File: config.mk
export PLATFORM = asap7
export DESIGN_NAME = step_sequencer
export DESIGN_NICKNAME = d
export VERILOG_FILES = /design/src/rtl/step_sequencer.sv
export SDC_FILE = /design/constraint.sdc
export NUM_CORES = 1
export LEC_CHECK = 0
export ABC_AREA = 1
export BUFFER_PORTS_ARGS = -buffer_cell BUFx2_ASAP7_75t_R
export CAP_MARGIN = 10
export CELL_PAD_IN_SITES_DETAIL_PLACEMENT = 1
export CELL_PAD_IN_SITES_GLOBAL_PLACEMENT = 1
export CORE_UTILIZATION = 46
export CORNER = BC
export CTS_BUF_LIST = BUFx2_ASAP7_75t_R BUFx4_ASAP7_75t_R BUFx8_ASAP7_75t_R
export DETAILED_ROUTE_END_ITERATION = 8
export HOLD_SLACK_MARGIN = 6.0
export PLACE_DENSITY = 0.94
export SLEW_MARGIN = 20
export SYNTH_ARGS = -nofsm -noshare
export SYNTH_HDL_FRONTEND = slang
export SYNTH_SLANG_ARGS = --single-unit
File: constraint.sdc
# times in ps, capacitances in fF
create_clock -name CLK -period 430 [get_ports CLK]
set_input_delay 64.5 -clock CLK [delete_from_list [all_inputs] [get_ports CLK]]
set_output_delay 64.5 -clock CLK [all_outputs]
set_load 5 [all_outputs]
File: src/rtl/step_sequencer.sv
// step_sequencer: walks a step index through NUM_STEPS positions, pacing each
// free-run advance with a one-shot interval timer (start request out, done
// pulse in). Also supports single-step and clear.
module step_sequencer #(
    parameter int NUM_STEPS = 8,
    parameter int LOOP      = 1,
    parameter int IDX_W     = $clog2(NUM_STEPS)
) (
    input  logic             CLK,
    input  logic             RST,
    input  logic             RUN,
    input  logic             STEP,
    input  logic             CLR,
    input  logic             TIMER_PULSE,
    output logic             TIMER_START,
    output logic [IDX_W-1:0] STEP_IDX,
    output logic             STEP_STROBE,
    output logic             BUSY,
    output logic             DONE
);

    typedef enum logic [2:0] {
        S_IDLE,
        S_ARM,
        S_WAIT,
        S_DRAIN,
        S_HALT
    } state_t;

    localparam logic [IDX_W-1:0] LAST = IDX_W'(NUM_STEPS - 1);
    localparam bit               WRAP = (LOOP != 0);

    state_t           state;
    // Set when a timed advance happens with RUN high: the strobe cycle is
    // spent in IDLE so the next start request lands one cycle after it.
    logic             rearm;
    logic             at_end;
    logic             stop_here;
    logic [IDX_W-1:0] idx_next;

    // Advance rule: increment, wrap when looping, or hold at the end.
    always_comb begin
        at_end    = (STEP_IDX == LAST);
        stop_here = at_end && !WRAP;
        idx_next  = at_end ? '0 : STEP_IDX + IDX_W'(1);
    end

    // Sequencer FSM with all outputs registered.
    always_ff @(posedge CLK) begin
        if (RST) begin
            state       <= S_IDLE;
            rearm       <= 1'b0;
            STEP_IDX    <= '0;
            TIMER_START <= 1'b0;
            STEP_STROBE <= 1'b0;
            BUSY        <= 1'b0;
            DONE        <= 1'b0;
        end else begin
            TIMER_START <= 1'b0;
            STEP_STROBE <= 1'b0;
            case (state)
                S_IDLE: begin
                    rearm <= 1'b0;
                    if (CLR) begin
                        STEP_IDX <= '0;
                        DONE     <= 1'b0;
                    end else if ((RUN || rearm) && !DONE) begin
                        state       <= S_ARM;
                        TIMER_START <= 1'b1;
                    end else if (STEP && !RUN) begin
                        if (stop_here) begin
                            DONE <= 1'b1;
                        end else begin
                            STEP_IDX    <= idx_next;
                            STEP_STROBE <= 1'b1;
                        end
                    end
                end
                S_ARM: begin
                    state <= S_WAIT;
                    BUSY  <= 1'b1;
                    if (CLR) begin
                        STEP_IDX <= '0;
                        DONE     <= 1'b0;
                    end
                end
                S_WAIT: begin
                    if (CLR) begin
                        // A coincident pulse is swallowed by the clear.
                        STEP_IDX <= '0;
                        DONE     <= 1'b0;
                        if (TIMER_PULSE) begin
                            state <= S_IDLE;
                            BUSY  <= 1'b0;
                        end else begin
                            state <= S_DRAIN;
                        end
                    end else if (TIMER_PULSE) begin
                        BUSY <= 1'b0;
                        if (stop_here) begin
                            DONE  <= 1'b1;
                            state <= S_HALT;
                        end else begin
                            STEP_IDX    <= idx_next;
                            STEP_STROBE <= 1'b1;
                            state       <= S_IDLE;
                            rearm       <= RUN;
                        end
                    end
                end
                S_DRAIN: begin
                    if (TIMER_PULSE) begin
                        state <= S_IDLE;
                        BUSY  <= 1'b0;
                    end
                end
                S_HALT: begin
                    if (CLR) begin
                        state    <= S_IDLE;
                        STEP_IDX <= '0;
                        DONE     <= 1'b0;
                    end
                end
                default: begin
                    state <= S_IDLE;
                    BUSY  <= 1'b0;
                end
            endcase
        end
    end

endmodule

After elaboration in Yosys (flattened, before gate mapping):

Cells that the tools add are included.

* bits in registers: 11
* input bits: 6
* output and inout port bits: 7
* word-level logic and storage cells: 72

* add/subtract/negate cells: 1
* equality and inequality tests: 16
* muxes and demuxes: 28
* bitwise operators: 2
* reductions and logical operators: 18

Operator list (count)
* $mux 3: 11
* $pmux 3 s5: 1
* $mux 1: 11
* $ne 2x2->1 const B: 5
* $ne 3x3->1 const B: 3
* $pmux 3 s3: 1
* $eq 3x2->1 const B: 2
* $eq 3x3->1 const B: 2
* $ne 2x1->1 const B: 3
* $reduce_and 3->1: 2
* $reduce_or 2->1: 3
* $reduce_and 5->1: 1
* $pmux 1 s2: 2
* $reduce_and 2->1: 2
* $reduce_or 4->1: 1
* $add 3x1->3 const B: 1
* $eq 3x1->1 const B: 1
* $logic_not 3->1: 1
* $pmux 1 s3: 1
* $reduce_bool 3->1: 1
* $reduce_or 3->1: 1
* $logic_and 1x1->1: 2
* $logic_not 1->1: 2
* $mux 2: 1
* 3 further kinds: 4

Depth between registers and ports, before layout:

Gate-level depths: netlist of the first run.

* depth after elaboration: 6
* depth in mapped cells: 6
* depth with buffers taken out: 6

Worst setup path before layout of the first run:

No wires, ideal clock.

* kind: in2reg
* start point: in RST
* end point: reg state[0]
* setup time: 15.0 ps
* data arrival time: 130.9 ps
* path slack: 284.1 ps
* stages: 4
* path buffers: 1
* cell sequence: BUFx2 INVx1 AND3x4 AO21x2

RTL lines
* from (decl): line 10 `input logic RST,`
* to (signal assigned): line 51 `state <= S_IDLE;`
* to (signal assigned): line 68 `state <= S_ARM;`
* to (signal assigned): line 80 `state <= S_WAIT;`
* to (decl): line 33 `state_t state;`

Final worst setup path of the first run:

* start point: reg STEP_IDX[0]
* end point: out STEP_IDX[0]

RTL lines
* from (decl): line 16 `output logic [IDX_W-1:0] STEP_IDX,`
* from (signal assigned): line 74 `STEP_IDX <= idx_next;`
* from (signal assigned): line 104 `STEP_IDX <= idx_next;`

No word-level cell between the ends.

==> reports/metrics.csv, run 1 <==
stage,metric,value,unit
worst_setup_path,r2r-end,STEP_IDX[0],
drt,dr.pass1.iters,2,
yosys,synth-async-reset-ratio,0,%
job,cap_violations,0,
yosys,syn_nets,71,
cts,cts_tree,built,
global_routing,grt-ovfl-total,0,
worst_setup_path,setup.worst_path.end,STEP_IDX[0],
yosys,synth_flop_cell,DFFHQNx1,
yosys,synth-adder-area-share,0,%
global_routing,grt_pass1_vias,602,
yosys,yosysWarningCount,1,
timing,rsz0062_at_grt,no,
power,vdd_drop_max,1.61,mV
finish,final_common_cell,BUFx2,
finish,area_growth,22.2,%
place,hpwlAfterDp,122,µm
place,portBuffers,11,
yosys,ys_ff_latch,9,
drt,drcViolationCount,0,
worst_setup_path,r2r_cells,5,
yosys,synth-simple-area-share,34.1,%
global_routing,grt_max_degree,8,
yosys,syn_area,8.21,µm²
finish,layout_common_cells,"15 x BUFx2, 9 x DFFHQNx1, 8 x AOI21x1",
yosys,syn_avg_cell_area,0.126,µm²
timing,fin_tns_setup,0,ps
timing,slew_headroom,82.1,%
cts,cts.sinks,9,
global_routing,grtUsageTotal,5.52,%
cts,clockBufferDepth,2,
worst_setup_path,arrival,121,ps
floorplan,core.rowCount,15,
yosys,synth_compound_area_share,24.9,%
timing,final.period_utilization,43.1,%
place,dp_cells,104,
finish,drive_gt1_share,37.2,%
worst_setup_path,worstSetupPathType,flip-flop to primary output,
worst_setup_path,crit_path_end_kind,primary output,
timing,period_needed,186,ps
timing,final-hold-violation-count,0,
floorplan,die_w,6.22,µm
finish,layout.nets,85,
floorplan,die-area,38.7,µm²
drt,drt_wl_total,146,µm
hold_path,min_path_type,input port to flip-flop,
drt,dr.first_iter.drc_count,1,
finish,layout.area.seq,2.62,µm²
cts,htree_levels,1,
drt,routedWlPerCell,1.35,µm
timing,drv_slew,0,
worst_setup_path,start_kind,flip-flop,
finish,n_fill_cell,131,
finish,fin_cells,108,
status,status,"complete, no violations",
cts,numCtsBuffers,3,
global_routing,grt_pass1_wl,241,µm
finish,diodes,0,
floorplan,ios,13,
drt,via_per_inst,5.19,
floorplan,core-area,16.8,µm²
drt,ant_nets,0,
power,power_density,8330,nW/µm²
cts,clockRootBuffer,BUFx2,
cts,clkTransAtPathRegs,14,ps
floorplan,start_util,48.7,%
worst_setup_path,worstSetupStartpoint,STEP_IDX[0],
worst_setup_path,rrSetupSlack,283,ps
timing,finalSetupViolations,0,
place,gp_congestion,0.490,
worst_setup_path,crit_required,366,ps
drt,vias,561,
cts,cts_hold_buf,0,
yosys,synth_comb_area_leader,simple AND/OR/NAND/NOR gates,
floorplan,chipHeight,6.22,µm
cts,clock_latency,29,ps
timing,fin_skew,1.06,ps
worst_setup_path,timing.rr.start,state[1],
worst_setup_path,cp_max_fo,4,
cts,ctsResizeCount,0,
timing,tightest_slew,57.2,ps
yosys,synth_cells,65,
power,p_leak,0.00595,µW
finish,multi_input_comb_area,4.84,µm²
yosys,synth_xor_area_share,0,%
yosys,synth_cell_type_count,22,
timing,fmax,5390,MHz
yosys,synth_seq_area_share,32.0,%
cts,cts_setup_buffers,0,
-- flip-flops by register name, indices dropped and copies added (netlist names) --
name	cells
STEP_STROBE	1
TIMER_START	1
STEP_IDX	3
rearm	1
state	2
BUSY	1
-- worst min path at each step --
stage / startpoint / cells past startpoint / slack [ps] / endpoint
2_1_floorplan: state[1] / 1 / 50 / STEP_STROBE
3_3_place_gp: BUSY / 2 / 51 / BUSY
3_5_place_dp: state[1] / 1 / 53 / STEP_STROBE
4_1_cts: RST / 2 / 50 / STEP_IDX[2]
5_1_grt: RST / 2 / 48 / STEP_IDX[1]
6_report: RST / 2 / 49 / STEP_IDX[1]
-- metrics by stage --
| stage | hold slack [ps] | utilization, % | total power (µW) | cell area (µm²) | setup slack, ps |
|---|---|---|---|---|---|
| after floorplan | 49.6 | - | 56.6 | 8.21 | 284 |
| after CTS | 49.6 | 59.6 | 84.1 | 10.0 | 244 |
| after detailed placement | 52.7 | 57.8 | 60.7 | 9.74 | 259 |
| after global placement | 51.3 | 57.8 | 60.2 | 9.74 | 262 |
| after global routing | 48.4 | 59.6 | 86.1 | 10.0 | 241 |
| final | 49.4 | 59.6 | 83.6 | 10.0 | 244 |
-- kinds of logic (layout without fill, tap and decap cells) --
logic type	after synthesis	count (layout)
simple gates	24	24
compound gates	18	18
buf+inv	13	26
flops	9	9
other cells	1	1
-- per-layer routing --
layer / vias to the layer above / GRT usage, % / wire, µm
M1: 231 / - / -
M2: 299 / 10.7 / 54
M3: 21 / 10.3 / 70
M4: 10 / 1.97 / 10
M5: 0 / 4.39 / 11
M6: 0 / 0 / 0
M7: - / 0 / 0
-- layout make-up --
cell class	instances	share of cell area, %
inverter	11	5.52
tap	30	8.72
multi-input combinational	42	48.3
clock buffer	4	2.91
tie	1	0.436
timing repair buffer	11	7.99
sequential	9	26.2
-- power by group --
group / total, µW / switching (µW) / internal, µW
clock network: 24.0 / 11.7 / 12.3
registers: 37.7 / 3.05 / 34.7
logic: 21.8 / 13.9 / 7.95
total: 83.6 / 28.6 / 54.9
-- Yosys cell counts, types with 2 or more instances --
library cell	instances	area share, %
NAND2x1	5	5.3
BUFx2	2	1.8
AOI21x1	8	11
INVx2	3	2.1
DFFHQNx1	9	32
NAND2x2	3	5.3
NOR2x1	6	6.4
INVx1	7	3.7
NAND3x1	4	7.8
OAI21x1	6	8.5
-- critical path, cell delays in order, from the launching register on --
cell and delay (ps):
DFFHQNx1 50, INVx2 18, BUFx2 23
Note: power is estimated with default switching activity, not from simulation.
==> inputs of run 2 (changes only) <==
--- a/config.mk
+++ b/config.mk
@@ -10,12 +10,12 @@
 export CAP_MARGIN = 10
 export CELL_PAD_IN_SITES_DETAIL_PLACEMENT = 1
 export CELL_PAD_IN_SITES_GLOBAL_PLACEMENT = 1
-export CORE_UTILIZATION = 46
+export CORE_UTILIZATION = 43
 export CORNER = BC
 export CTS_BUF_LIST = BUFx2_ASAP7_75t_R BUFx4_ASAP7_75t_R BUFx8_ASAP7_75t_R
 export DETAILED_ROUTE_END_ITERATION = 8
 export HOLD_SLACK_MARGIN = 6.0
-export PLACE_DENSITY = 0.94
+export PLACE_DENSITY = 0.89
 export SLEW_MARGIN = 20
 export SYNTH_ARGS = -nofsm -noshare
 export SYNTH_HDL_FRONTEND = slang
==> constraint.sdc (replaced) <==
# times in ps, capacitances in fF
create_clock -name CLK -period 190 [get_ports CLK]
set_input_delay 28.5 -clock CLK [delete_from_list [all_inputs] [get_ports CLK]]
set_output_delay 28.5 -clock CLK [all_outputs]
set_load 5 [all_outputs]
==> reports/metrics.csv, run 2 (synthesis results as in run 1) <==
stage,metric,value,unit,change
drt,dr.first_iter.drc_count,18,,+17
drt,drt_wl_total,148,µm,+1.4%
drt,vias,561,,unchanged
worst_setup_path,crit_path_end_kind,primary output,,
place,hpwlAfterDp,128,µm,+4.7%
worst_setup_path,worstSetupStartpoint,STEP_IDX[0],,
worst_setup_path,worstSetupPathType,flip-flop to primary output,,
worst_setup_path,rrSetupSlack,39,ps,-244 ps
drt,drcViolationCount,0,,unchanged
floorplan,core.rowCount,15,,unchanged
power,share_comb_of_total_power,26.1,%,about the same
cts,cts.sinks,9,,unchanged
finish,final_common_cell,BUFx2,,
cts,clockRootBuffer,BUFx2,,
worst_setup_path,crit_buf_inv,2,,unchanged
floorplan,start_util,46.9,%,-1.8 points
job,cap_violations,0,,unchanged
drt,via_per_inst,5.19,,unchanged
place,gp_congestion,0.465,,-5.0%
power,p_leak,0.00595,µW,unchanged
finish,finalInstanceArea,10.0,µm²,unchanged
worst_setup_path,slowest_stage,DFFHQNx1,,
cts,clockBufferDepth,2,,unchanged
worst_setup_path,cp.depth,2,,unchanged
worst_setup_path,crit_chain,"INVx2, BUFx2",,
place,portBuffers,11,,unchanged
cts,cts_tree,built,,
worst_setup_path,crit_family,flip-flops,,
timing,final-hold-violation-count,0,,unchanged
worst_setup_path,setup.worst_path.end,STEP_IDX[0],,
timing,setup_ws,38.5,ps,-206 ps
timing,period_needed,152,ps,
floorplan,die_w,6.37,µm,+2.3%
finish,n_fill_cell,143,,+9.2%
finish,layout.nets,85,,unchanged
finish,layout_common_cells,"15 x BUFx2, 9 x DFFHQNx1, 8 x AOI21x1",,
floorplan,core-area,17.5,µm²,+3.9%
place,dpl_cell_area,9.74,µm²,unchanged
floorplan,die-area,40.6,µm²,+4.7%
power,power_density,18900,nW/µm²,+130%
timing,drv_slew,0,,unchanged
global_routing,grt_pass1_wl,245,µm,+1.7%
worst_setup_path,r2r-end,rearm,,
finish,drive_gt1_share,37.2,%,unchanged
power,p_int,124,µW,+130%
power,vdd_drop_max,4.55,mV,+180%
drt,dr.pass1.iters,2,,unchanged
place,pre_cts_slack,39.0,ps,-220 ps
worst_setup_path,arrival,123,ps,+2 ps
cts,cts_hold_buf,0,,unchanged
cts,cts_setup_buffers,0,,unchanged
hold_path,hold_depth,2,,unchanged
worst_setup_path,start_kind,flip-flop,,
floorplan,ios,13,,unchanged
cts,clock_latency,29,ps,about the same
timing,final.period_utilization,79.7,%,
cts,ctsResizeCount,0,,unchanged
timing,finalSetupViolations,0,,unchanged
power,switchingPower,65.0,µW,+130%
timing,fin_skew,2.18,ps,+1.12 ps
finish,regMostFlops,STEP_IDX,,
drt,routedWlPerCell,1.37,µm,+1.4%
finish,largest_register_ffs,3,,unchanged
worst_setup_path,cp_max_fo,4,,unchanged
global_routing,grtUsageTotal,4.92,%,-0.60 points
cts,numCtsBuffers,3,,unchanged
global_routing,grt-ovfl-total,0,,unchanged
worst_setup_path,timing.rr.start,state[1],,
worst_setup_path,r2r_cells,4,,-1
power,pwr-share-seq,45.1,%,about the same
finish,reg.largest.list,"STEP_IDX: 3 flops, state: 2 flops",,
timing,tightest_slew,58.7,ps,+1.49 ps
status,status,"complete, no violations",,
cts,htree_levels,1,,unchanged
power,clock_power_share,28.9,%,about the same
timing,fin_tns_setup,0,ps,unchanged
worst_setup_path,crit_required,162,ps,-204 ps
hold_path,min_path_type,input port to flip-flop,,
finish,diodes,0,,unchanged
timing,slew_headroom,81.6,%,-0.47 points
floorplan,chipHeight,6.37,µm,+2.3%
timing,rsz0062_at_grt,no,,
finish,area_growth,22.2,%,unchanged
global_routing,grt_pass1_vias,566,,-6.0%
global_routing,grt_max_degree,8,,unchanged
timing,fmax,6600,MHz,
drt,ant_nets,0,,unchanged
power,power,189,µW,+130%
worst_setup_path,cpPeakStageDelay,52,ps,about the same
power,swShare,34.4,%,+0.089 points
cts,clkTransAtPathRegs,15,ps,about the same
==> run 2: how the worst min path moves through the flow <==
stage	start	to
detailed placement	RST	STEP_IDX[1]
global placement	RST	STEP_IDX[0]
floorplan	TIMER_PULSE	state[1]
global route	RST	STEP_IDX[1]
CTS	RST	STEP_IDX[1]
finish	RST	STEP_IDX[0]
==> run 2: area by class of cell <==
type	instances	area, µm²	area share [%]
Inverter	11	0.554	5.52
Sequential cell	9	2.62	26.2
Timing Repair Buffer	11	0.802	7.99
Multi-Input combinational cell	42	4.84	48.3
Clock buffer	4	0.292	2.91
Tie cell	1	0.0437	0.436
Tap cell	30	0.875	8.72
==> run 2: metrics by stage <==
stage	hold slack, ps	std cells	utilization [%]
CTS	13.7	108	57.3
global placement	45.5	104	55.7
global route	13.2	108	57.3
floorplan	39.5	65	-
detailed placement	46.2	104	55.7
finish	12.8	108	57.3
==> run 2: metal layers <==
layer	global-route usage (%)	vias to the layer above	wire length [µm]
M5	2.82	0	7
M1	-	231	-
M7	0	-	0
M6	0	0	0
M2	10.1	292	59
M4	2.14	14	11
M3	9.23	24	70
==> run 2: power groups by stage <==
stage          clock network, µW  registers (µW)  logic (µW)
2_1_floorplan                  0            87.1        40.9
3_3_place_gp                   0            87.5        48.8
3_5_place_dp                   0            87.6        49.6
4_1_cts                     54.6            85.3        49.7
5_1_grt                     57.3            85.5        51.6
6_report                    54.6            85.4        49.3
==> inputs of run 3 (changes only) <==
--- a/config.mk
+++ b/config.mk
@@ -10,12 +10,13 @@
 export CAP_MARGIN = 10
 export CELL_PAD_IN_SITES_DETAIL_PLACEMENT = 1
 export CELL_PAD_IN_SITES_GLOBAL_PLACEMENT = 1
-export CORE_UTILIZATION = 43
+export CORE_ASPECT_RATIO = 0.8
+export CORE_UTILIZATION = 39
 export CORNER = BC
 export CTS_BUF_LIST = BUFx2_ASAP7_75t_R BUFx4_ASAP7_75t_R BUFx8_ASAP7_75t_R
 export DETAILED_ROUTE_END_ITERATION = 8
 export HOLD_SLACK_MARGIN = 6.0
-export PLACE_DENSITY = 0.89
+export PLACE_DENSITY = 0.86
 export SLEW_MARGIN = 20
 export SYNTH_ARGS = -nofsm -noshare
 export SYNTH_HDL_FRONTEND = slang
==> constraint.sdc (replaced) <==
# times in ps, capacitances in fF
create_clock -name CLK -period 130 [get_ports CLK]
set_input_delay 19.5 -clock CLK [delete_from_list [all_inputs] [get_ports CLK]]
set_output_delay 19.5 -clock CLK [all_outputs]
set_load 5 [all_outputs]
==> reports/metrics.csv, run 3 (synthesis results as in run 1) <==
stage,metric,value,unit,change
drt,drcViolationCount,0,,unchanged
finish,reg.largest.list,"STEP_IDX: 3 flops, state: 2 flops",,
timing,setup_ws,-10.8,ps,-49.3 ps
timing,whs,17.2,ps,+4.38 ps
status,status,"finished, violations left",,
place,gp_congestion,0.462,,-0.67%
timing,final-hold-violation-count,0,,unchanged
cts,clockBufferDepth,2,,unchanged
global_routing,grt_max_degree,7,,-1
floorplan,start_util,42.8,%,-4.1 points
job,cap_violations,0,,unchanged
timing,slew_headroom,87.1,%,+5.4 points
timing,fmax,7100,MHz,
power,swShare,33.9,%,-0.50 points
global_routing,grt_pass1_vias,611,,+8.0%
worst_setup_path,rrSetupSlack,-11,ps,-50 ps
worst_setup_path,cpPeakStageDelay,56,ps,+5 ps
power,clock_power_share,26.6,%,-2.3 points
finish,regMostFlops,STEP_IDX,,
finish,layout.nets,99,,+16%
finish,final_common_cell,BUFx2,,
worst_setup_path,cp_common_cell,AOI21x1,,
power,p_leak,0.00776,µW,+30%
place,portBuffers,11,,unchanged
drt,m2_length,68,µm,+15%
drt,routed-wl-m3,101,µm,+44%
worst_setup_path,crit_chain,"NAND2x2, NOR2x2, AOI21x1, NAND3x1, AOI21x1",,
global_routing,grtUsageTotal,5.46,%,+0.54 points
drt,top_layer,M5,,
power,pwr-share-seq,41.5,%,-3.6 points
drt,dr.pass1.iters,2,,unchanged
worst_setup_path,worstSetupStartpoint,state[1],,
cts,clkTransAtPathRegs,14,ps,about the same
hold_path,min-delay-start,RUN,,
worst_setup_path,crit_family,flip-flops,,
finish,layout_common_cells,"15 x BUFx2, 12 x BUFx3, 8 x AOI21x1",,
cts,htree_levels,1,,unchanged
global_routing,grt-ovfl-total,0,,unchanged
timing,fin_skew,1.24,ps,-0.939 ps
finish,fin_cells,120,,+11%
finish,diodes,0,,unchanged
place,hpwlAfterDp,138,µm,+7.6%
cts,numCtsBuffers,3,,unchanged
worst_setup_path,slowest_stage,DFFHQNx2,,
worst_setup_path,crit_buf_inv,0,,-2
floorplan,core.rowCount,14,,-1
hold_path,min_path_type,input port to flip-flop,,
drt,drt_wl_total,191,µm,+29%
timing,final.period_utilization,108,%,
drt,dr.first_iter.drc_count,1,,-17
timing,tightest_slew,41.4,ps,-17.3 ps
floorplan,chipHeight,6.10,µm,-4.2%
floorplan,ios,13,,unchanged
floorplan,die-area,43.5,µm²,+7.3%
timing,finalSetupViolations,7,,+7
place,dp_cells,109,,+4.8%
power,switchingPower,101,µW,+56%
worst_setup_path,crit_path_end_kind,flip-flop,,
finish,largest_register_ffs,3,,unchanged
power,power_density,26300,nW/µm²,+40%
drt,ant_nets,0,,unchanged
worst_setup_path,crit_required,150,ps,-12 ps
worst_setup_path,timing.rr.start,state[1],,
finish,area_growth,38.4,%,
timing,rsz0062_at_grt,yes,,
power,vdd_drop_max,8.72,mV,+92%
cts,cts_tree,built,,
timing,period_needed,141,ps,
drt,routedWlPerCell,1.59,µm,+16%
worst_setup_path,arrival,161,ps,+38 ps
global_routing,grt_pass1_wl,278,µm,+13%
drt,via_per_inst,5.44,,+4.8%
floorplan,die_w,7.13,µm,+12%
timing,drv_slew,0,,unchanged
worst_setup_path,cp_max_fo,5,,+1
cts,cts.sinks,9,,unchanged
worst_setup_path,worstSetupPathType,flip-flop to flip-flop,,
drt,wl_m4,17,µm,+55%
cts,clock_latency,29,ps,about the same
power,share_comb_of_total_power,31.9,%,+5.8 points
finish,drive_gt1_share,51.1,%,+14 points
drt,vias,653,,+16%
worst_setup_path,start_kind,flip-flop,,
floorplan,core-area,19.2,µm²,+9.7%
power,p_int,198,µW,+59%
cts,clockRootBuffer,BUFx2,,
status,violations,setup timing,,
run 3: power groups by stage:
stage | logic, µW | clock network [µW] | registers (µW)
final | 95.3 | 79.6 | 124
after global routing | 98.2 | 84.3 | 124
after CTS | 86.3 | 79.3 | 124
after detailed placement | 84.5 | 0 | 127
after global placement | 83.4 | 0 | 127
after floorplan | 59.7 | 0 | 128
run 3: worst register-to-register path: stages (launching register included):
cell      delay, ps
DFFHQNx2         56
NAND2x2          21
NOR2x2           14
AOI21x1          20
NAND3x1          11
AOI21x1           9
run 3: final timing paths:
check | endpoint | cells after the start
min | rearm | 3
max reg2reg | STEP_IDX[0] | 5
min reg2reg | STEP_IDX[2] | 3
max | STEP_IDX[0] | 5
run 3: cell type report:
class,count,area [µm²]
clock buffers,4,0.292
fillers,150,7.83
inverters,11,0.583
multi-input cells,42,4.84
flip-flops and latches,9,2.67
well taps,28,0.816
tie cells,1,0.0437
repair buffers,25,2.11
run 3: layer usage:
layer | track usage [%] | vias up
M1 | - | 259
M3 | 11.5 | 38
M6 | 0 | 0
M4 | 2.41 | 12
M2 | 10.7 | 344
M7 | 0 | -
M5 | 1.86 | 0
run 3: per-stage QoR:
| step | TNS, ps | worst slack [ps] | cell area [µm²] | util [%] | total power [µW] |
|---|---|---|---|---|---|
| 6_report | -52.0 | -10.8 | 11.4 | 59.2 | 299 |
| 5_1_grt | -77.0 | -14.6 | 11.4 | 59.2 | 307 |
| 4_1_cts | -45.2 | -8.50 | 10.9 | 56.6 | 290 |
| 3_5_place_dp | -40.6 | -9.05 | 10.4 | 54.1 | 212 |
| 3_3_place_gp | -27.7 | -6.52 | 10.4 | 54.1 | 210 |
| 2_1_floorplan | -18.8 | -4.92 | 8.24 | - | 188 |
run 3: repair_timing:
item	in CTS	in global routing
endpoints found under the hold margin	2	0
setup buffers	0	5
hold buffers	2	0
pin swaps	5	3
setup endpoints to repair	9	9
gates resized for setup	3	3
